**config.mk**
```make
export PLATFORM = ihp-sg13g2
export DESIGN_NAME = decode_stage
export DESIGN_NICKNAME = d
export VERILOG_FILES = /design/src/rtl/decode_stage.sv
export SDC_FILE = /design/constraint.sdc
export NUM_CORES = 1
export LEC_CHECK = 0
export ABC_AREA = 1
export BUFFER_PORTS_ARGS = -buffer_cell sg13g2_buf_4
export CORE_MARGIN = 25
export CORE_UTILIZATION = 52
export CTS_BUF_LIST = sg13g2_buf_8
export DETAILED_ROUTE_END_ITERATION = 12
export PLACE_DENSITY = 0.77
export SYNTH_ARGS = -nofsm -noshare
export SYNTH_HDL_FRONTEND = slang
export SYNTH_SLANG_ARGS = --single-unit
```
**constraint.sdc**
```tcl
create_clock -name clk -period 4.1 [get_ports clk]
set_input_delay 0.41 -clock clk [delete_from_list [all_inputs] [get_ports clk]]
set_output_delay 0.41 -clock clk [all_outputs]
set_load 0.005 [all_outputs]
```
**src/rtl/decode_stage.sv**
```systemverilog
// decode_stage: receiving end of the fetch->decode bundle interface.
// Buffers two-instruction bundles in a DEPTH-entry FIFO, decodes both RV32I
// slots at the FIFO head and presents a registered decode->rename bundle.
//   clk, reset (async, active-high), flush (sync, drops everything)
//   fd_valid/fd_ready, inst_a/inst_b, pc_a/pc_b     : fetch side
//   dr_valid/dr_ready, dr_pc_*, dr_rd_*, dr_rs1_*,
//   dr_rs2_*, dr_imm_*, dr_funct_*, dr_ctrl_*       : rename side
// Optional macro DECODE_ILLEGAL_TRAP_EN adds dr_illegal_a/dr_illegal_b and a
// sticky illegal_seen flag (cleared only by reset).
module decode_stage #(
    parameter int DEPTH = 2,
    parameter int XLEN  = 32
) (
    input  logic            clk,
    input  logic            reset,
    input  logic            flush,
    input  logic            fd_valid,
    output logic            fd_ready,
    input  logic [XLEN-1:0] inst_a,
    input  logic [XLEN-1:0] inst_b,
    input  logic [XLEN-1:0] pc_a,
    input  logic [XLEN-1:0] pc_b,
    output logic            dr_valid,
    input  logic            dr_ready,
    output logic [XLEN-1:0] dr_pc_a,
    output logic [XLEN-1:0] dr_pc_b,
    output logic [4:0]      dr_rd_a,
    output logic [4:0]      dr_rd_b,
    output logic [4:0]      dr_rs1_a,
    output logic [4:0]      dr_rs1_b,
    output logic [4:0]      dr_rs2_a,
    output logic [4:0]      dr_rs2_b,
    output logic [XLEN-1:0] dr_imm_a,
    output logic [XLEN-1:0] dr_imm_b,
    output logic [9:0]      dr_funct_a,
    output logic [9:0]      dr_funct_b,
    output logic [7:0]      dr_ctrl_a,
    output logic [7:0]      dr_ctrl_b
`ifdef DECODE_ILLEGAL_TRAP_EN
    ,
    output logic            dr_illegal_a,
    output logic            dr_illegal_b,
    output logic            illegal_seen
`endif
);
    localparam int PW = $clog2(DEPTH);
    localparam int CW = PW + 1;
    localparam int BW = 4 * XLEN;

    typedef struct packed {
        logic [4:0]      rd;
        logic [4:0]      rs1;
        logic [4:0]      rs2;
        logic [XLEN-1:0] imm;
        logic [9:0]      funct;
        logic [7:0]      ctrl;
    } dec_t;

    // ctrl: [7] slot_valid [6] upper_imm [5] jump [4] branch
    //       [3] mem_write [2] mem_read [1] alu_src_imm [0] reg_write
    function automatic dec_t decode(input logic [31:0] i);
        dec_t        d;
        logic [31:0] imm;
        d       = '0;
        imm     = '0;
        d.rd    = i[11:7];
        d.rs1   = i[19:15];
        d.rs2   = i[24:20];
        d.funct = {i[31:25], i[14:12]};
        case (i[6:0])
            7'b0110011: d.ctrl = 8'h81;
            7'b0010011: begin d.ctrl = 8'h83; imm = {{20{i[31]}}, i[31:20]}; end
            7'b0000011: begin d.ctrl = 8'h87; imm = {{20{i[31]}}, i[31:20]}; end
            7'b0100011: begin
                d.ctrl = 8'h8A; d.rd = '0;
                imm = {{20{i[31]}}, i[31:25], i[11:7]};
            end
            7'b1100011: begin
                d.ctrl = 8'h90; d.rd = '0;
                imm = {{19{i[31]}}, i[31], i[7], i[30:25], i[11:8], 1'b0};
            end
            7'b1101111: begin
                d.ctrl = 8'hA1;
                imm = {{11{i[31]}}, i[31], i[19:12], i[20], i[30:21], 1'b0};
            end
            7'b1100111: begin d.ctrl = 8'hA3; imm = {{20{i[31]}}, i[31:20]}; end
            7'b0110111,
            7'b0010111: begin d.ctrl = 8'hC1; imm = {i[31:12], 12'b0}; end
            // empty slot (all zero) lands here too
            default:    begin d.ctrl = '0; d.rd = '0; end
        endcase
        d.imm = XLEN'($signed(imm));
        return d;
    endfunction

    logic [BW-1:0] r_mem [DEPTH];
    logic [PW-1:0] r_wp, r_rp;
    logic [CW-1:0] r_cnt;
    logic          r_valid;
    dec_t          r_out_a, r_out_b;
    logic [XLEN-1:0] r_pc_a, r_pc_b;

    logic [BW-1:0] w_head;
    logic          w_push, w_pop;
    dec_t          w_dec_a, w_dec_b;

    // head layout: {inst_a, inst_b, pc_a, pc_b}
    assign w_head  = r_mem[r_rp];
    assign w_dec_a = decode(w_head[4*XLEN-1 -: 32]);
    assign w_dec_b = decode(w_head[3*XLEN-1 -: 32]);

    // ready is count-based only: a full FIFO refuses even when popping
    assign fd_ready = (r_cnt < CW'(DEPTH));
    assign w_push   = fd_valid && fd_ready && !flush;
    assign w_pop    = (r_cnt != '0) && (!r_valid || dr_ready) && !flush;

    always_ff @(posedge clk or posedge reset) begin
        if (reset) begin
            r_wp  <= '0;
            r_rp  <= '0;
            r_cnt <= '0;
        end else if (flush) begin
            r_wp  <= '0;
            r_rp  <= '0;
            r_cnt <= '0;
        end else begin
            if (w_push) r_wp <= r_wp + 1'b1;
            if (w_pop)  r_rp <= r_rp + 1'b1;
            r_cnt <= r_cnt + CW'(w_push) - CW'(w_pop);
        end
    end

    // storage needs no reset: count/pointers define what is live
    always_ff @(posedge clk) begin
        if (w_push) r_mem[r_wp] <= {inst_a, inst_b, pc_a, pc_b};
    end

    always_ff @(posedge clk or posedge reset) begin
        if (reset) begin
            r_valid <= 1'b0;
            r_out_a <= '0;
            r_out_b <= '0;
            r_pc_a  <= '0;
            r_pc_b  <= '0;
        end else if (flush) begin
            r_valid <= 1'b0;
        end else if (w_pop) begin
            r_valid <= 1'b1;
            r_out_a <= w_dec_a;
            r_out_b <= w_dec_b;
            r_pc_a  <= w_head[2*XLEN-1 -: XLEN];
            r_pc_b  <= w_head[XLEN-1:0];
        end else if (dr_ready) begin
            r_valid <= 1'b0;
        end
    end

    assign dr_valid   = r_valid;
    assign dr_pc_a    = r_pc_a;
    assign dr_pc_b    = r_pc_b;
    assign dr_rd_a    = r_out_a.rd;
    assign dr_rd_b    = r_out_b.rd;
    assign dr_rs1_a   = r_out_a.rs1;
    assign dr_rs1_b   = r_out_b.rs1;
    assign dr_rs2_a   = r_out_a.rs2;
    assign dr_rs2_b   = r_out_b.rs2;
    assign dr_imm_a   = r_out_a.imm;
    assign dr_imm_b   = r_out_b.imm;
    assign dr_funct_a = r_out_a.funct;
    assign dr_funct_b = r_out_b.funct;
    assign dr_ctrl_a  = r_out_a.ctrl;
    assign dr_ctrl_b  = r_out_b.ctrl;

`ifdef DECODE_ILLEGAL_TRAP_EN
    logic w_ill_a, w_ill_b;
    logic r_ill_a, r_ill_b, r_ill_seen;

    // nonzero word that did not decode to a valid slot
    assign w_ill_a = (|w_head[4*XLEN-1 -: XLEN]) && !w_dec_a.ctrl[7];
    assign w_ill_b = (|w_head[3*XLEN-1 -: XLEN]) && !w_dec_b.ctrl[7];

    always_ff @(posedge clk or posedge reset) begin
        if (reset) begin
            r_ill_a    <= 1'b0;
            r_ill_b    <= 1'b0;
            r_ill_seen <= 1'b0;
        end else if (w_pop) begin
            r_ill_a <= w_ill_a;
            r_ill_b <= w_ill_b;
            if (w_ill_a || w_ill_b) r_ill_seen <= 1'b1;
        end
    end

    assign dr_illegal_a = r_ill_a;
    assign dr_illegal_b = r_ill_b;
    assign illegal_seen = r_ill_seen;
`endif

endmodule

```
**ihp-sg13g2_excerpts/config.mk**
```make
# Some lines of ihp-sg13g2/config.mk
# A value set with ?= is a default, which the design's own settings replace.
export DONT_USE_CELLS += \
sg13g2_lgcp_1 \
sg13g2_sighold \
sg13g2_slgcp_1 \
sg13g2_dfrbp_2
export IO_PLACER_V ?= Metal2
export IO_PLACER_H ?= Metal3
export MIN_ROUTING_LAYER    ?= Metal2
export MAX_ROUTING_LAYER    ?= Metal5
```
**ihp-sg13g2_excerpts/tech.lef**
```lef
# Some lines of ihp-sg13g2/lef/sg13g2_tech.lef
LAYER Metal1
  TYPE ROUTING ;
  DIRECTION HORIZONTAL ;
  PITCH 0.42 ;
  WIDTH 0.16 ;
END Metal1
LAYER Metal2
  TYPE ROUTING ;
  DIRECTION VERTICAL ;
  PITCH 0.48 ;
  WIDTH 0.20 ;
END Metal2
LAYER Metal3
  TYPE ROUTING ;
  DIRECTION HORIZONTAL ;
  PITCH 0.42 ;
  WIDTH 0.20 ;
END Metal3
LAYER Metal4
  TYPE ROUTING ;
  DIRECTION VERTICAL ;
  PITCH 0.48 ;
  WIDTH 0.20 ;
END Metal4
LAYER Metal5
  TYPE ROUTING ;
  DIRECTION HORIZONTAL ;
  PITCH 0.42 ;
  WIDTH 0.20 ;
END Metal5
# Some lines of ihp-sg13g2/lef/sg13g2_stdcell.lef
SITE CoreSite
  CLASS CORE ;
  SIZE 0.48 BY 3.78 ;
END CoreSite
```
**ihp-sg13g2_excerpts/setRC.tcl**
```tcl
# Some lines of ihp-sg13g2/setRC.tcl
# kohm/um and pF/um, for estimates until the routed wires are extracted.
set_layer_rc -layer Metal2 -resistance 2.53519E-03 -capacitance 1.69121E-04
set_layer_rc -layer Metal3 -resistance 1.54329E-03 -capacitance 1.82832E-04
set_layer_rc -layer Metal4 -resistance 6.31424E-04 -capacitance 1.66454E-04
set_layer_rc -layer Metal5 -resistance 6.84051E-04 -capacitance 8.57431E-05
set_wire_rc -signal -resistance 2.07259E-03 -capacitance 1.73072E-04
set_wire_rc -clock -resistance 2.48603E-03 -capacitance 1.44812E-04
```
**ihp-sg13g2_excerpts/cells.lib**
```liberty
/* An excerpt, not the whole library; the values are those that the flow read. It holds, for a
   selection of cell families, the type with the most instances after synthesis of the first run.
   Some cells of the worst setup path after synthesis of the first run are included. Delay tables
   are given for some arcs of that path. Of an arc's conditions, only those that set its delay on
   the path are kept. Further tables are examples, with their first few index points only.
   Everything else is left out. */
/* ihp-sg13g2/lib/sg13g2_stdcell_typ_1p20V_25C.lib */
library (sg13g2_stdcell_typ_1p20V_25C) {
  delay_model : table_lookup;
  capacitive_load_unit (1,pf);
  leakage_power_unit : "1pW";
  time_unit : "1ns";
  voltage_unit : "1V";
  nom_temperature : 25;
  nom_voltage : 1.2;
  operating_conditions (sg13g2_stdcell_typ_1p20V_25C) {
    process : 1;
    temperature : 25;
    voltage : 1.2;
  }
  power_lut_template (POWER_7x7ds1) {
    variable_1 : input_transition_time;
    variable_2 : total_output_net_capacitance;
  }
  lu_table_template (TIMING_DELAY_7x7ds1) {
    variable_1 : input_net_transition;
    variable_2 : total_output_net_capacitance;
  }
  power_lut_template (passive_POWER_7x1ds1) {
    variable_1 : input_transition_time;
  }
  cell (sg13g2_buf_1) {
    area : 7.2576;
    cell_leakage_power : 110.317;
    pin (X) {
      direction : "output";
      function : "A";
      max_capacitance : 0.3;
    }
    pin (A) {
      direction : "input";
      capacitance : 0.00226339;
      rise_capacitance : 0.00229273;
      fall_capacitance : 0.00223405;
    }
  }
  cell (sg13g2_buf_2) {
    area : 9.072;
    pin (X) {
      direction : "output";
      function : "A";
      max_capacitance : 0.6;
      timing () {
        related_pin : "A";
        timing_sense : positive_unate;
        timing_type : combinational;
        cell_rise (TIMING_DELAY_7x7ds1) {
          index_1 ("0.0186, 0.0966, 0.174, 0.3294, 0.6408, 1.263, 2.5074");
          index_2 ("0.001, 0.0468, 0.078, 0.1296, 0.216, 0.36, 0.6");
          values ( \
            "0.0560683, 0.126202, 0.169967, 0.241918, 0.362315, 0.562233, 0.895548", \
            "0.0935084, 0.164723, 0.20844, 0.280341, 0.400506, 0.601202, 0.934418", \
            "0.117733, 0.190429, 0.234213, 0.306203, 0.42641, 0.626761, 0.960431", \
            "0.152792, 0.229717, 0.272788, 0.344359, 0.46425, 0.664215, 0.997503", \
            "0.200937, 0.287749, 0.330368, 0.401223, 0.520785, 0.719891, 1.05289", \
            "0.26609, 0.368462, 0.411913, 0.48229, 0.601108, 0.800279, 1.13212", \
            "0.354724, 0.48041, 0.528316, 0.600564, 0.719995, 0.917843, 1.24889" \
          );
        }
      }
    }
    pin (A) {
      direction : "input";
      capacitance : 0.00261926;
      rise_capacitance : 0.002663;
      fall_capacitance : 0.00257552;
    }
  }
  cell (sg13g2_dfrbpq_1) {
    area : 48.9888;
    cell_leakage_power : 510.516;
    pin (Q) {
      direction : "output";
      function : "IQ";
      max_capacitance : 0.3;
    }
    pin (CLK) {
      direction : "input";
      capacitance : 0.00276968;
      rise_capacitance : 0.00296935;
      fall_capacitance : 0.00253673;
      internal_power () {
        rise_power (passive_POWER_7x1ds1) {
          index_1 ("0.0186, 0.0966, 0.174");
          values ( \
            "0.0110468, 0.0106605, 0.0106869" \
          );
        }
      }
    }
    pin (D) {
      direction : "input";
      capacitance : 0.00141962;
      rise_capacitance : 0.00140953;
      fall_capacitance : 0.00142972;
    }
    pin (RESET_B) {
      direction : "input";
      capacitance : 0.00508666;
      rise_capacitance : 0.00509659;
      fall_capacitance : 0.00507838;
    }
    ff (IQ,IQN) {
      clear : "RESET_B'";
      clocked_on : "CLK";
      next_state : "D";
    }
  }
  cell (sg13g2_inv_1) {
    area : 5.4432;
    cell_leakage_power : 63.0032;
    pin (Y) {
      direction : "output";
      function : "!(A)";
      max_capacitance : 0.3;
    }
    pin (A) {
      direction : "input";
      capacitance : 0.00286745;
      rise_capacitance : 0.0029192;
      fall_capacitance : 0.00281571;
    }
  }
  cell (sg13g2_mux2_1) {
    area : 18.144;
    pin (X) {
      direction : "output";
      function : "(!S*A0)+(S*A1)";
      max_capacitance : 0.3;
      timing () {
        related_pin : "S";
        timing_sense : negative_unate;
        timing_type : combinational;
        when : "(A0 * !A1)";
        cell_fall (TIMING_DELAY_7x7ds1) {
          index_1 ("0.0186, 0.0966, 0.174, 0.3294, 0.6408, 1.263, 2.5074");
          index_2 ("0.001, 0.0234, 0.039, 0.0648, 0.108, 0.18, 0.3");
          values ( \
            "0.138607, 0.204684, 0.240811, 0.299048, 0.395457, 0.555442, 0.821987", \
            "0.171992, 0.237997, 0.274246, 0.332492, 0.428918, 0.58914, 0.855724", \
            "0.193266, 0.259153, 0.295551, 0.353757, 0.450214, 0.610351, 0.876965", \
            "0.223782, 0.289763, 0.326061, 0.384371, 0.480781, 0.640974, 0.90745", \
            "0.268417, 0.334422, 0.370815, 0.429111, 0.525507, 0.685743, 0.952196", \
            "0.330238, 0.396961, 0.433315, 0.491585, 0.588106, 0.748273, 1.01484", \
            "0.412935, 0.481315, 0.517845, 0.576458, 0.672935, 0.833431, 1.0999" \
          );
        }
      }
    }
    pin (A0) {
      direction : "input";
      capacitance : 0.00278055;
      rise_capacitance : 0.00282301;
      fall_capacitance : 0.00273808;
    }
    pin (A1) {
      direction : "input";
      capacitance : 0.00288461;
      rise_capacitance : 0.0029269;
      fall_capacitance : 0.00284232;
    }
    pin (S) {
      direction : "input";
      capacitance : 0.00505031;
      rise_capacitance : 0.00509659;
      fall_capacitance : 0.00500403;
    }
  }
  cell (sg13g2_nand2_1) {
    area : 7.2576;
    cell_leakage_power : 81.2456;
    pin (Y) {
      direction : "output";
      function : "!(A*B)";
      max_capacitance : 0.3;
      timing () {
        related_pin : "B";
        timing_sense : negative_unate;
        timing_type : combinational;
        cell_rise (TIMING_DELAY_7x7ds1) {
          index_1 ("0.0186, 0.0966, 0.174, 0.3294, 0.6408, 1.263, 2.5074");
          index_2 ("0.001, 0.0234, 0.039, 0.0648, 0.108, 0.18, 0.3");
          values ( \
            "0.0264791, 0.090237, 0.133536, 0.204924, 0.324401, 0.523744, 0.855106", \
            "0.0522366, 0.133473, 0.178013, 0.249646, 0.36911, 0.568743, 0.899858", \
            "0.0659379, 0.1681, 0.217453, 0.29175, 0.411651, 0.610547, 0.942475", \
            "0.0840519, 0.222351, 0.284003, 0.369849, 0.497313, 0.699015, 1.03054", \
            "0.106256, 0.301444, 0.384298, 0.495999, 0.649235, 0.869541, 1.20945", \
            "0.131124, 0.403961, 0.522651, 0.673976, 0.877915, 1.15026, 1.53505", \
            "0.154918, 0.530652, 0.699457, 0.919187, 1.20134, 1.57142, 2.06205" \
          );
        }
      }
    }
    pin (A) {
      direction : "input";
      capacitance : 0.00288593;
      rise_capacitance : 0.00292764;
      fall_capacitance : 0.00284422;
    }
    pin (B) {
      direction : "input";
      capacitance : 0.00297812;
      rise_capacitance : 0.00309603;
      fall_capacitance : 0.0028602;
    }
  }
  cell (sg13g2_o21ai_1) {
    area : 9.072;
    cell_leakage_power : 126.64;
    pin (Y) {
      direction : "output";
      function : "!((A1+A2)*B1)";
      max_capacitance : 0.3;
      internal_power () {
        related_pin : "B1";
        rise_power (POWER_7x7ds1) {
          index_1 ("0.0186, 0.0966");
          index_2 ("0.001, 0.0234, 0.039");
          values ( \
            "0.00172614, 0.00224959, 0.00224182", \
            "0.00156982, 0.00200902, 0.00204874" \
          );
        }
      }
    }
    pin (A1) {
      direction : "input";
      capacitance : 0.00337155;
      rise_capacitance : 0.00346418;
      fall_capacitance : 0.00327892;
    }
    pin (A2) {
      direction : "input";
      capacitance : 0.0033406;
      rise_capacitance : 0.00352754;
      fall_capacitance : 0.00315366;
    }
    pin (B1) {
      direction : "input";
      capacitance : 0.00320963;
      rise_capacitance : 0.00329962;
      fall_capacitance : 0.00311964;
    }
  }
}
```
-- Word-level counts from Yosys, hierarchy flattened
Memory sizes are Yosys's and may differ from the RTL's.
Cells that the tools add are included.
- $add $sub $neg: 4
- order comparisons: 1
- eq/ne operators: 18
- muxes and demuxes: 16
- bitwise gates (word level): 1
- reduce and logical (&&, ||, !) cells: 18
- operators by type and width (kind ; count):
    case mux 32 bit (5 select lines) ; 2
    case mux 8 bit (8 select lines) ; 2
    == test 7 x 6 -> 1 bit (second input constant) ; 6
    == test 7 bit (second input constant) ; 6
    == test 7 x 5 -> 1 bit (second input constant) ; 4
    == test 7 x 2 -> 1 bit (second input constant) ; 2
    OR reduction 7 bit ; 2
    2-to-1 mux 5 bit ; 2
    2-to-1 mux 1 bit ; 9
    nonzero test 2 bit ; 3
    OR reduction 3 bit ; 2
    logical AND 1 bit ; 4
    OR reduction 2 bit ; 2
    nonzero test 3 bit ; 1
    adder 1 bit (second input constant) ; 2
    adder 2 x 1 -> 2 bit ; 1
    zero test 1 bit ; 2
    less-than comparator 2 bit (second input constant) ; 1
    2-to-1 mux 2 bit ; 1
    AND reduction 2 bit ; 1
    subtractor 2 x 1 -> 2 bit ; 1
    logical OR 1 bit ; 1
    NOT 1 bit ; 1
- register bits after elaboration: 199
- bits in writable memories: 256
- input bits: 133
- output and inout port bits: 196
- word-level logic and storage cells: 77
- memories kept: 1
- memories (name ; words ; width ; read ports ; clocked after memory_dff ; write ports ; line ; text):
    r_mem ; 2 ; 128 ; 1 ; 0 ; 1 ; 96 ; logic [BW-1:0] r_mem [DEPTH];

-- Depth between registers and ports, before layout
Gate-level depths: netlist of the first run.
- depth in word-level cells: 6
- mapped depth: 12
- mapped depth without buffers: 11

-- Worst setup path after synthesis of the first run
No wires, ideal clock.
- kind: in2reg
- start point: in dr_ready
- end point: reg r_out_a, in the netlist dr_rs2_a[1]
- library setup time: 122 ps
- arrival time: 1219 ps
- required time: 3978 ps
- setup slack: 2759 ps
- cell stages on the path: 6
- buffers on the path: 3
- cells stage by stage: nand2b_1 > nand2_1 > buf_2 > buf_1 > buf_1 > mux2_1
- longest elaborated chain between the ends: 4
- RTL lines (item ; line ; text):
    start: declaration ; 24 ; input logic dr_ready,
    logical OR 1 bit ; 115 ; assign w_pop = (r_cnt != '0) && (!r_valid || dr_ready) && !flush;
    logical AND 1 bit (2 in series) ; 115 ;
    AND reduction 2 bit (no source line) ; - ;
    end signal: assignment ; 149 ; r_out_a <= w_dec_a;
    end: declaration ; 100 ; dec_t r_out_a, r_out_b;
Every way passes these cells.
A chain may end at the register's enable or synchronous reset.

-- Worst setup path after layout of the first run
- start point: reg r_rp
- end point: reg r_out_a, in the netlist dr_imm_a[28]
- longest elaborated chain between the ends: 4
- elaborated cells between the ends (all ways): 12
- classes of those cells: eq/ne (8); mux (1); reduce/logical (2); memory (1)
- RTL lines (item ; line ; text):
    start: declaration ; 97 ; logic [PW-1:0] r_wp, r_rp;
    start signal: assignment ; 128 ; if (w_pop) r_rp <= r_rp + 1'b1;
    memory read (2 x 128 bit) (*) ; - ;
    == test 7 bit (tied with other cells) ; 70 ; case (i[6:0])
    OR reduction 3 bit (no source line) or OR reduction 2 bit (tied branches) ; - ;
    case mux 32 bit (5 select lines) (*) ; 70 ;
Mark *: on every way between the ends. The rest lies on a longest branch, timed or not.

-- Use of the excerpt's cells after synthesis of the first run
- cells by type (library cell ; count ; total area (µm²)):
    dfrbpq_1 ; 455 ; 22289.9
    nand2_1 ; 431 ; 3128.0
    o21ai_1 ; 425 ; 3855.6
    inv_1 ; 184 ; 1001.5
    buf_1 ; 105 ; 762.0
    mux2_1 ; 51 ; 925.3
    buf_2 ; 10 ; 90.7
    types not in the excerpt (24) ; 321 ; 3161.0
    all cells ; 1982 ; 35214.2

-- Slew, load and delay along the worst setup path after synthesis of the first run
No wires, ideal clock.
- kind: in2reg
- input arrival: 0.4100 ns
- arc by arc (library cell ; pins ; edges ; input transition (ns) ; fanout ; load capacitance (pF) ; arc delay (ns)):
    nand2b_1 ; A_N->Y ; fall->fall ; 0.0000 ; 3 ; 0.0090 ; 0.0893
    nand2_1 ; B->Y ; fall->rise ; 0.0675 ; 1 ; 0.0027 ; 0.0482
    buf_2 ; A->X ; rise->rise ; 0.0343 ; 10 ; 0.0281 ; 0.1052
    buf_1 ; A->X ; rise->rise ; 0.0680 ; 10 ; 0.0291 ; 0.1528
    buf_1 ; A->X ; rise->rise ; 0.1269 ; 10 ; 0.0444 ; 0.2165
    mux2_1 ; S->X ; rise->fall ; 0.1889 ; 1 ; 0.0014 ; 0.1975
- arrival time: 1.2194 ns
- required time: 3.9782 ns
- setup slack: 2.7588 ns

==> results.json, run 1 <==
{
  "worst_path_max_delay_cell": "sg13g2_dfrbpq_1",
  "die-area_um2": 96200,
  "clock_input_transition_at_the_sequential_cells_of_the_worst_setup_and_hold_paths_ps": 30,
  "initial_core_util": 0.528,
  "wirelength_um": 76100,
  "antenna_cells": 0,
  "seq_cells_post_synth": 455,
  "global_route_wire_length_before_repair_um": 115000,
  "crit_type": "reg2reg",
  "drc": 0,
  "power.static_leakage_nw": 1720,
  "total_number_of_yosys_warnings": 1,
  "rsz_0062_raised_after_global_routing": "false",
  "finalHoldViolCount": 0,
  "maxSlewHeadroom": 0.839,
  "worst_reg2reg_path_depth": 10,
  "final_worst_setup_slack_ps": 2080,
  "insertion_delay_ps": 340,
  "grt_overflow": 0,
  "fillerInstances": 3173,
  "worst-path-max-fanout": 8,
  "ranking_of_synthesized_cells_by_area": "sg13g2_dfrbpq_1 63%, sg13g2_o21ai_1 11%, sg13g2_nand2_1 8.9%",
  "slew_violations": 0,
  "final-instance-count-excl-fill": 2728,
  "hold_path.class": "in2reg",
  "chipHeight_um": 310,
  "worstMarginPinSlew_ps": 404,
  "port_buffers": 328,
  "holdBufCountCts": 0,
  "final_antenna_net_count": 0,
  "cp_data_required_time_ps": 4310,
  "synth_cell_types": 31,
  "cts-resized-gates": 0,
  "place.detailed.instances": 2646,
  "detail_route.wl_per_cell_um": 27.9,
  "cts-buffers-inserted": 74,
  "timing.final.crit_period_ps": 2020,
  "grt_start_max_net_pins": 17,
  "synth_area_leader_cell": "sg13g2_dfrbpq_1",
  "io-pin-count": 329,
  "grt_antenna_before_repair": 0,
  "worst_ep_arrival_time_ps": 2230,
  "rows": 68,
  "place_area_um2": 42300,
  "list_of_cells_traversed_by_the_critical_path": "inv_4 > buf_1 > buf_1 > nand3_1 > a21oi_2 > nand3b_1 > inv_2 > o21ai_1 > buf_1 > nand2_1",
  "crit_path_start_kind": "flop",
  "postCtsSetupBuffers": 0,
  "final_common_cell": "sg13g2_dfrbpq_1",
  "hpwl_after_detailed_placement_um": 61600,
  "htreeDepth": 4,
  "clk_root_buffer_cell": "sg13g2_buf_8",
  "cts_buffer_depth": 3,
  "drtIter0Drc": 884,
  "commonest_non_fill_non_tap_cells_in_the_layout": "455 x sg13g2_dfrbpq_1, 431 x sg13g2_nand2_1, 425 x sg13g2_o21ai_1",
  "period_share": 0.493,
  "post_synth.cell_area_avg_um2": 17.8,
  "first_global_vias": 16000,
  "cells_after_synthesis": 1982,
  "width_of_the_die_um": 310,
  "global_route.usage.total": 0.101,
  "tritoncts": "done",
  "nWellTaps": 0,
  "fmax_mhz": 495,
  "synth-seq-area-share": 0.633,
  "fp.coreArea_um2": 66700,
  "cts_sinks": 455,
  "ir_drop_uv": 6660,
  "detailedPlace.worstSlack_ps": 1990,
  "crit_top_cell": "sg13g2_buf_1",
  "fin_worst_hold_slack_ps": 241,
  "violations_in_the_final_reports": "fanout limit",
  "timing.critical_path.slowest_cell_delay_ps": 280,
  "finalInstanceArea_um2": 44200,
  "yosysTopAreaCellShare": 0.633,
  "timing.hold.worst_path_depth": 2,
  "finalSetupViolCount": 0,
  "drive_gt1_frac": 0.159,
  "max_cap_violations": 0,
  "vias": 15400,
  "gp_congestion": 0.554,
  "category_of_the_worst_setup_path_capture_point": "flop",
  "detail_route.first_pass.iterations": 5,
  "avgViaCountPerCell": 5.66,
  "syn_to_final_growth_pct": 25.5,
  "powerDensity_nw_per_um2": 273,
  "pins_over_their_fanout_limit": 1,
  "status": "finished with violations",
  "final_net_count": 2855,
  "timing.setup.tns_ps": 0,
  "netlist_area_um2": 35200,
  "worst_clock_skew_ps": 12.2
}
==> report_power, final <==
group	internal [mW]	switching (mW)
sequential	7.32	0.382
combinational	0.948	0.838
clock	1.45	1.12
==> registers in the layout, summed over array words and instances (netlist names) <==
register,flops
dr_ctrl_a,8
dr_ctrl_b,8
dr_funct_a,10
dr_funct_b,10
dr_imm_a,32
dr_imm_b,32
dr_pc_a,32
dr_pc_b,32
dr_rd_a,5
dr_rd_b,5
dr_rs1_a,5
dr_rs1_b,5
dr_rs2_a,5
dr_rs2_b,5
dr_valid,1
r_cnt,2
r_mem,256
r_rp,1
r_wp,1
==> layer usage <==
metal	GRT usage	part of all wire	wire length (um)
Metal2	0.244	0.51	39200
Metal4	0.00349	0.033	2520
Metal3	0.166	0.45	34400
Metal5	0	0	0
==> logic make-up after synthesis <==
family / after synthesis / share of synthesized area
AOI/OAI and AO/OA: 540 / 0.144
buffers and inverters: 312 / 0.0589
muxes: 51 / 0.0263
DFF: 455 / 0.633
and+or+nand+nor: 623 / 0.138
other: 1 / 0.000206
==> through the flow <==
step	util	total power, mW
global route	0.662	12.5
CTS	0.662	12.1
global placement	0.633	9.47
floorplan	-	8.50
finish	0.662	12.1
detailed placement	0.633	9.56
==> critical path: cells and delay by family, from the launching register on <==
family / cells / cell delay (ps)
AO/OA/AOI/OAI: 2 / 390
flip-flops: 1 / 280
AND/OR/NAND/NOR: 3 / 440
buffers and inverters: 5 / 790
==> cell type report <==
type	count	area [um2]	area share
Tie cell	256	1860	0.0420
Clock inverter	1	5.44	0.000123
Sequential cell	455	22300	0.504
Clock buffer	81	1910	0.0432
Timing Repair Buffer	533	6250	0.141
Inverter	188	1030	0.0234
Multi-Input combinational cell	1214	10800	0.245
==> path summary, 6_finish.rpt <==
path,end,slack (ps),from
hold / removal,dr_valid,240,flush
hold reg to reg,r_mem[0][2],290,r_mem[0][2]
setup reg to reg,dr_imm_a[28],2080,r_rp
max in group asynchronous,dr_pc_b[8],2630,reset
setup / recovery,dr_imm_a[28],2080,r_rp
min in group asynchronous,dr_rs2_b[1],720,reset
==> Yosys cell counts <==
cell	instances
sg13g2_a21o_1	25
sg13g2_a21oi_1	49
sg13g2_a21oi_2	1
sg13g2_a22oi_1	40
sg13g2_and2_1	2
sg13g2_and4_1	1
sg13g2_buf_1	105
sg13g2_buf_16	1
sg13g2_buf_2	10
sg13g2_buf_4	4
sg13g2_buf_8	3
sg13g2_dfrbpq_1	455
sg13g2_dlygate4sd2_1	1
sg13g2_inv_1	184
sg13g2_inv_2	3
sg13g2_inv_4	1
sg13g2_mux2_1	51
sg13g2_nand2_1	431
sg13g2_nand2_2	14
sg13g2_nand2b_1	83
sg13g2_nand2b_2	2
sg13g2_nand3_1	28
sg13g2_nand3b_1	2
sg13g2_nand4_1	1
sg13g2_nor2_1	42
sg13g2_nor2_2	3
sg13g2_nor2b_1	11
sg13g2_nor3_1	2
sg13g2_o21ai_1	425
sg13g2_or2_1	1
sg13g2_tiehi	1
(Power assumes the default switching activity.)
==> inputs of run 2 (changes only) <==
--- a/config.mk
+++ b/config.mk
@@ -8,7 +8,7 @@
 export ABC_AREA = 1
 export BUFFER_PORTS_ARGS = -buffer_cell sg13g2_buf_4
 export CORE_MARGIN = 25
-export CORE_UTILIZATION = 52
+export CORE_UTILIZATION = 55
 export CTS_BUF_LIST = sg13g2_buf_8
 export DETAILED_ROUTE_END_ITERATION = 12
 export PLACE_DENSITY = 0.77
==> constraint.sdc (replaced) <==
create_clock -name clk -period 2.1 [get_ports clk]
set_input_delay 0.21 -clock clk [delete_from_list [all_inputs] [get_ports clk]]
set_output_delay 0.21 -clock clk [all_outputs]
set_load 0.005 [all_outputs]
==> results.json, run 2 (synthesized netlist as in run 1, its figures left out) <==
{
  "status": "finished with violations",
  "violations_in_the_final_reports": "fanout limit",
  "worst_path_max_delay_cell": "sg13g2_dfrbpq_1",
  "wirelength_um": 76200,
  "worst_ep_arrival_time_ps": 1980,
  "detail_route.first_pass.iterations": 4,
  "cts-buffers-inserted": 74,
  "final_util": 0.704,
  "fillerInstances": 2846,
  "drt-metal2-wl_um": 39800,
  "routed-wl-metal4_um": 1800,
  "width_of_the_die_um": 303,
  "tritoncts": "done",
  "worst_reg2reg_path_depth": 9,
  "crit-reg2reg-launch": "r_rp",
  "syn_to_final_growth_pct": 26.0,
  "worstMarginPinSlew_ps": 373,
  "place_area_um2": 42500,
  "clock_input_transition_at_the_sequential_cells_of_the_worst_setup_and_hold_paths_ps": 30,
  "metal3RoutedLength_um": 34600,
  "cts_buffer_depth": 3,
  "final_antenna_net_count": 0,
  "highest_layer": "Metal4",
  "drtIter0Drc": 897,
  "place.detailed.instances": 2662,
  "startpoint": "r_rp",
  "crit_type": "reg2reg",
  "worst_clock_skew_ps": 8.65,
  "ir_drop_uv": 11100,
  "nWellTaps": 0,
  "crit_top_cell": "sg13g2_buf_1",
  "insertion_delay_ps": 330,
  "initial_core_util": 0.559,
  "finalHoldViolCount": 0,
  "finalSetupViolCount": 0,
  "avgViaCountPerCell": 5.65,
  "worst-path-max-fanout": 8,
  "fmax_mhz": 567,
  "hold_path.class": "in2reg",
  "drive_gt1_frac": 0.164,
  "final_common_cell": "sg13g2_dfrbpq_1",
  "commonest_non_fill_non_tap_cells_in_the_layout": "455 x sg13g2_dfrbpq_1, 431 x sg13g2_nand2_1, 425 x sg13g2_o21ai_1",
  "final_net_count": 2871,
  "period_share": 0.841,
  "holdBufCountCts": 0,
  "max_cap_violations": 0,
  "reg2reg_slack_ps": 330,
  "fin_worst_hold_slack_ps": 67.7,
  "hpwl_after_detailed_placement_um": 61700,
  "timing.hold.worst.start": "pc_a[5]",
  "timing.final.crit_period_ps": 1770,
  "clk_root_buffer_cell": "sg13g2_buf_8",
  "die-area_um2": 91800,
  "htreeDepth": 4,
  "crit_path_start_kind": "flop",
  "grt_overflow": 0,
  "worst_r2r_endpoint": "dr_imm_a[21]",
  "worst_hold_path.endpoint": "r_mem[1][37]",
  "fp.coreArea_um2": 63000,
  "io-pin-count": 329,
  "postCtsSetupBuffers": 0,
  "rows": 66,
  "global_route_wire_length_before_repair_um": 116000,
  "global_route.usage.total": 0.107,
  "detail_route.wl_per_cell_um": 27.8,
  "fin_total_pwr_mw": 23.5,
  "list_of_cells_traversed_by_the_critical_path": "buf_1 > buf_1 > o21ai_1 > nor2_1 > nand3b_1 > nor2_1 > buf_1 > a22oi_1 > nand2_1",
  "final_worst_setup_slack_ps": 335,
  "first_global_vias": 16200,
  "port_buffers": 328,
  "largest_reg_flops": 256,
  "timing.hold.worst_path_depth": 3,
  "regMostFlops": "r_mem",
  "cts_sinks": 455,
  "rsz_0062_raised_after_global_routing": "false",
  "timing.setup.tns_ps": 0,
  "gp_congestion": 0.568,
  "grt_start_max_net_pins": 17,
  "timing.critical_path.slowest_cell_delay_ps": 250,
  "slew_violations": 0,
  "drc": 0,
  "cp_data_required_time_ps": 2310,
  "detailedPlace.worstSlack_ps": 383,
  "maxSlewHeadroom": 0.851,
  "final-instance-count-excl-fill": 2744,
  "vias": 15500,
  "pins_over_their_fanout_limit": 1,
  "finalInstanceArea_um2": 44400,
  "grt_antenna_before_repair": 0,
  "antenna_cells": 0,
  "powerDensity_nw_per_um2": 530,
  "category_of_the_worst_setup_path_capture_point": "flop",
  "power.static_leakage_nw": 1480,
  "chipHeight_um": 303,
  "cts-resized-gates": 0
}
## run 2: cell types whose count changed in the layout (fill, tap and decap cells not counted), sizes merged
| cell | before | now |
|---|---|---|
| buf | 614 | 630 |
## run 2: final cells by class
class                           instances  area [um2]  area share
Sequential cell                       455       22300       0.502
Multi-Input combinational cell       1214       10800       0.244
Inverter                              188        1040      0.0234
Clock inverter                          1        5.44    0.000123
Tie cell                              256        1860      0.0419
Clock buffer                           81        1910      0.0431
Timing Repair Buffer                  549        6430       0.145
## run 2: critical path, delay by kind of cell, from the launching register on
| family | cells | cell delay, ps |
|---|---|---|
| AND/OR/NAND/NOR | 4 | 610 |
| buffers and inverters | 3 | 530 |
| flip-flops | 1 | 250 |
| AO/OA/AOI/OAI | 2 | 260 |
## run 2: worst max-delay path by stage
stage / to / slack (ps)
floorplan: dr_imm_a[15] / 800
CTS: dr_rd_b[3] / 360
global route: dr_rd_b[3] / 140
finish: dr_imm_a[21] / 330
detailed placement: dr_rd_b[4] / 380
global placement: dr_imm_a[21] / 470
## run 2: layer usage
layer	global-route usage	vias to the layer above
Metal1	-	8100
Metal2	0.260	7122
Metal3	0.175	270
Metal4	0.000550	0
Metal5	0	-
## run 2: where the power goes
part,switching (mW),internal [mW],total [mW]
combinational,1.64,1.86,3.50
clock,2.15,2.84,4.99
sequential,0.748,14.3,15.0
==> inputs of run 3 (changes only) <==
==> constraint.sdc (replaced) <==
create_clock -name clk -period 1.8 [get_ports clk]
set_input_delay 0.18 -clock clk [delete_from_list [all_inputs] [get_ports clk]]
set_output_delay 0.18 -clock clk [all_outputs]
set_load 0.005 [all_outputs]
==> results.json, run 3 (synthesized netlist as in run 1, its figures left out) <==
{
  "crit_buf_inv": 4,
  "drtIter0Drc": 903,
  "crit_top_cell": "sg13g2_buf_1",
  "timing.final.crit_period_ps": 1630,
  "period_share": 0.906,
  "violations_in_the_final_reports": "fanout limit",
  "ir_drop_uv": 10900,
  "port_buffers": 328,
  "fmax_mhz": 613,
  "cts_sinks": 455,
  "final_common_cell": "sg13g2_dfrbpq_1",
  "routed-wl-metal4_um": 1790,
  "hold_path.class": "in2reg",
  "pins_over_their_fanout_limit": 1,
  "fillerInstances": 2852,
  "place_area_um2": 42700,
  "power.static_leakage_nw": 1460,
  "rows": 66,
  "hpwl_after_detailed_placement_um": 61200,
  "powerDensity_nw_per_um2": 612,
  "slew_violations": 0,
  "nWellTaps": 0,
  "final-instance-count-excl-fill": 2784,
  "cts_buffer_depth": 3,
  "grt_start_max_net_pins": 17,
  "worst_clock_skew_ps": 11.1,
  "global_route_wire_length_before_repair_um": 114000,
  "fin_worst_hold_slack_ps": 32.0,
  "die-area_um2": 91800,
  "regMostFlops": "r_mem",
  "cp_data_required_time_ps": 2020,
  "worst_ep_arrival_time_ps": 1850,
  "timing.setup.tns_ps": 0,
  "drt-metal2-wl_um": 39100,
  "highest_layer": "Metal5",
  "width_of_the_die_um": 303,
  "rsz_0062_raised_after_global_routing": "false",
  "postCtsSetupBuffers": 0,
  "avgViaCountPerCell": 5.65,
  "chipHeight_um": 303,
  "wirelength_um": 75500,
  "status": "finished with violations",
  "commonest_non_fill_non_tap_cells_in_the_layout": "455 x sg13g2_dfrbpq_1, 431 x sg13g2_nand2_1, 425 x sg13g2_o21ai_1",
  "gate_family_responsible_for_the_most_delay_along_the_worst_path": "buffers and inverters",
  "io-pin-count": 329,
  "insertion_delay_ps": 340,
  "vias": 15700,
  "final_net_count": 2911,
  "worst_path_max_delay_cell": "sg13g2_dfrbpq_1",
  "syn_to_final_growth_pct": 27.4,
  "htreeDepth": 4,
  "final_antenna_net_count": 0,
  "multiInputGateArea_um2": 10800,
  "final_util": 0.712,
  "place.detailed.instances": 2687,
  "cts-buffers-inserted": 74,
  "finalSetupViolCount": 0,
  "metal3RoutedLength_um": 34600,
  "worst-path-max-fanout": 8,
  "drive_gt1_frac": 0.167,
  "grt_overflow": 0,
  "finalInstanceArea_um2": 44900,
  "gp_congestion": 0.569,
  "global_route.usage.total": 0.105,
  "max_cap_violations": 0,
  "crit_type": "reg2reg",
  "detail_route.first_pass.iterations": 5,
  "worstMarginPinSlew_ps": 384,
  "largest_reg_flops": 256,
  "tritoncts": "done",
  "clk_root_buffer_cell": "sg13g2_buf_8",
  "timing.critical_path.slowest_cell_delay_ps": 230,
  "list_of_cells_traversed_by_the_critical_path": "buf_1 > buf_1 > o21ai_1 > nand2_2 > nand3b_1 > inv_2 > o21ai_1 > buf_1 > nand2_1",
  "drc": 0,
  "finalHoldViolCount": 0,
  "initial_core_util": 0.559,
  "category_of_the_worst_setup_path_capture_point": "flop",
  "ff_latch_area_um2": 22300,
  "detail_route.wl_per_cell_um": 27.1,
  "maxSlewHeadroom": 0.847,
  "antenna_cells": 0,
  "fp.coreArea_um2": 63000,
  "crit_path_start_kind": "flop",
  "clock_input_transition_at_the_sequential_cells_of_the_worst_setup_and_hold_paths_ps": 30,
  "grt_antenna_before_repair": 0,
  "first_global_vias": 16200
}
[run 3: cell types whose count changed in the layout (fill, tap and decap cells not counted)]
cell	previous run	this run
sg13g2_buf_8	81	84
sg13g2_dlygate4sd3_1	0	15
sg13g2_buf_2	11	22
sg13g2_buf_1	204	216
sg13g2_buf_4	334	333
[run 3: final cells by class]
type | count | area share
Tie cell | 256 | 0.0414
Inverter | 188 | 0.0232
Multi-Input combinational cell | 1214 | 0.242
Sequential cell | 455 | 0.497
Timing Repair Buffer | 589 | 0.154
Clock inverter | 1 | 0.000121
Clock buffer | 81 | 0.0426
[run 3: power by group]
group / internal (mW) / switching (mW) / total, mW
registers: 16.7 / 0.859 / 17.5
logic: 2.21 / 1.89 / 4.10
clock network: 3.31 / 2.52 / 5.83
[run 3: through the flow]
stage,power [mW],worst slack [ps]
CTS,27.5,171
detailed placement,21.8,195
global placement,21.6,269
finish,27.5,169
floorplan,19.3,500
global route,28.5,2.63
[run 3: path summary, 6_finish.rpt]
check                           slack, ps            to  depth (start not counted)    startpoint
worst min-delay path                   30  r_mem[1][40]                          3       pc_a[8]
worst max register to register        170  dr_imm_a[25]                          9          r_rp
min in group asynchronous             310   dr_pc_b[28]                          3         reset
worst max-delay path                  170  dr_imm_a[25]                          9          r_rp
worst min register to register        290  r_mem[0][88]                          2  r_mem[0][88]
max in group asynchronous            1050   dr_rs1_a[3]                          5         reset
[run 3: repair_timing]
item | CTS | global route
endpoints found under the hold margin | 12 | 7
setup endpoints to repair | 0 | 6
hold buffers | 8 | 7
resized for setup | 0 | 1
[run 3: worst min-delay path, stage by stage]
cell and delay, ps:
sg13g2_buf_4 60, sg13g2_inv_1 40, sg13g2_o21ai_1 60
[run 3: metal layers]
metal | track usage | vias up
Metal5 | 0 | -
Metal4 | 0.00115 | 6
Metal3 | 0.174 | 307
Metal2 | 0.250 | 7228
Metal1 | - | 8186
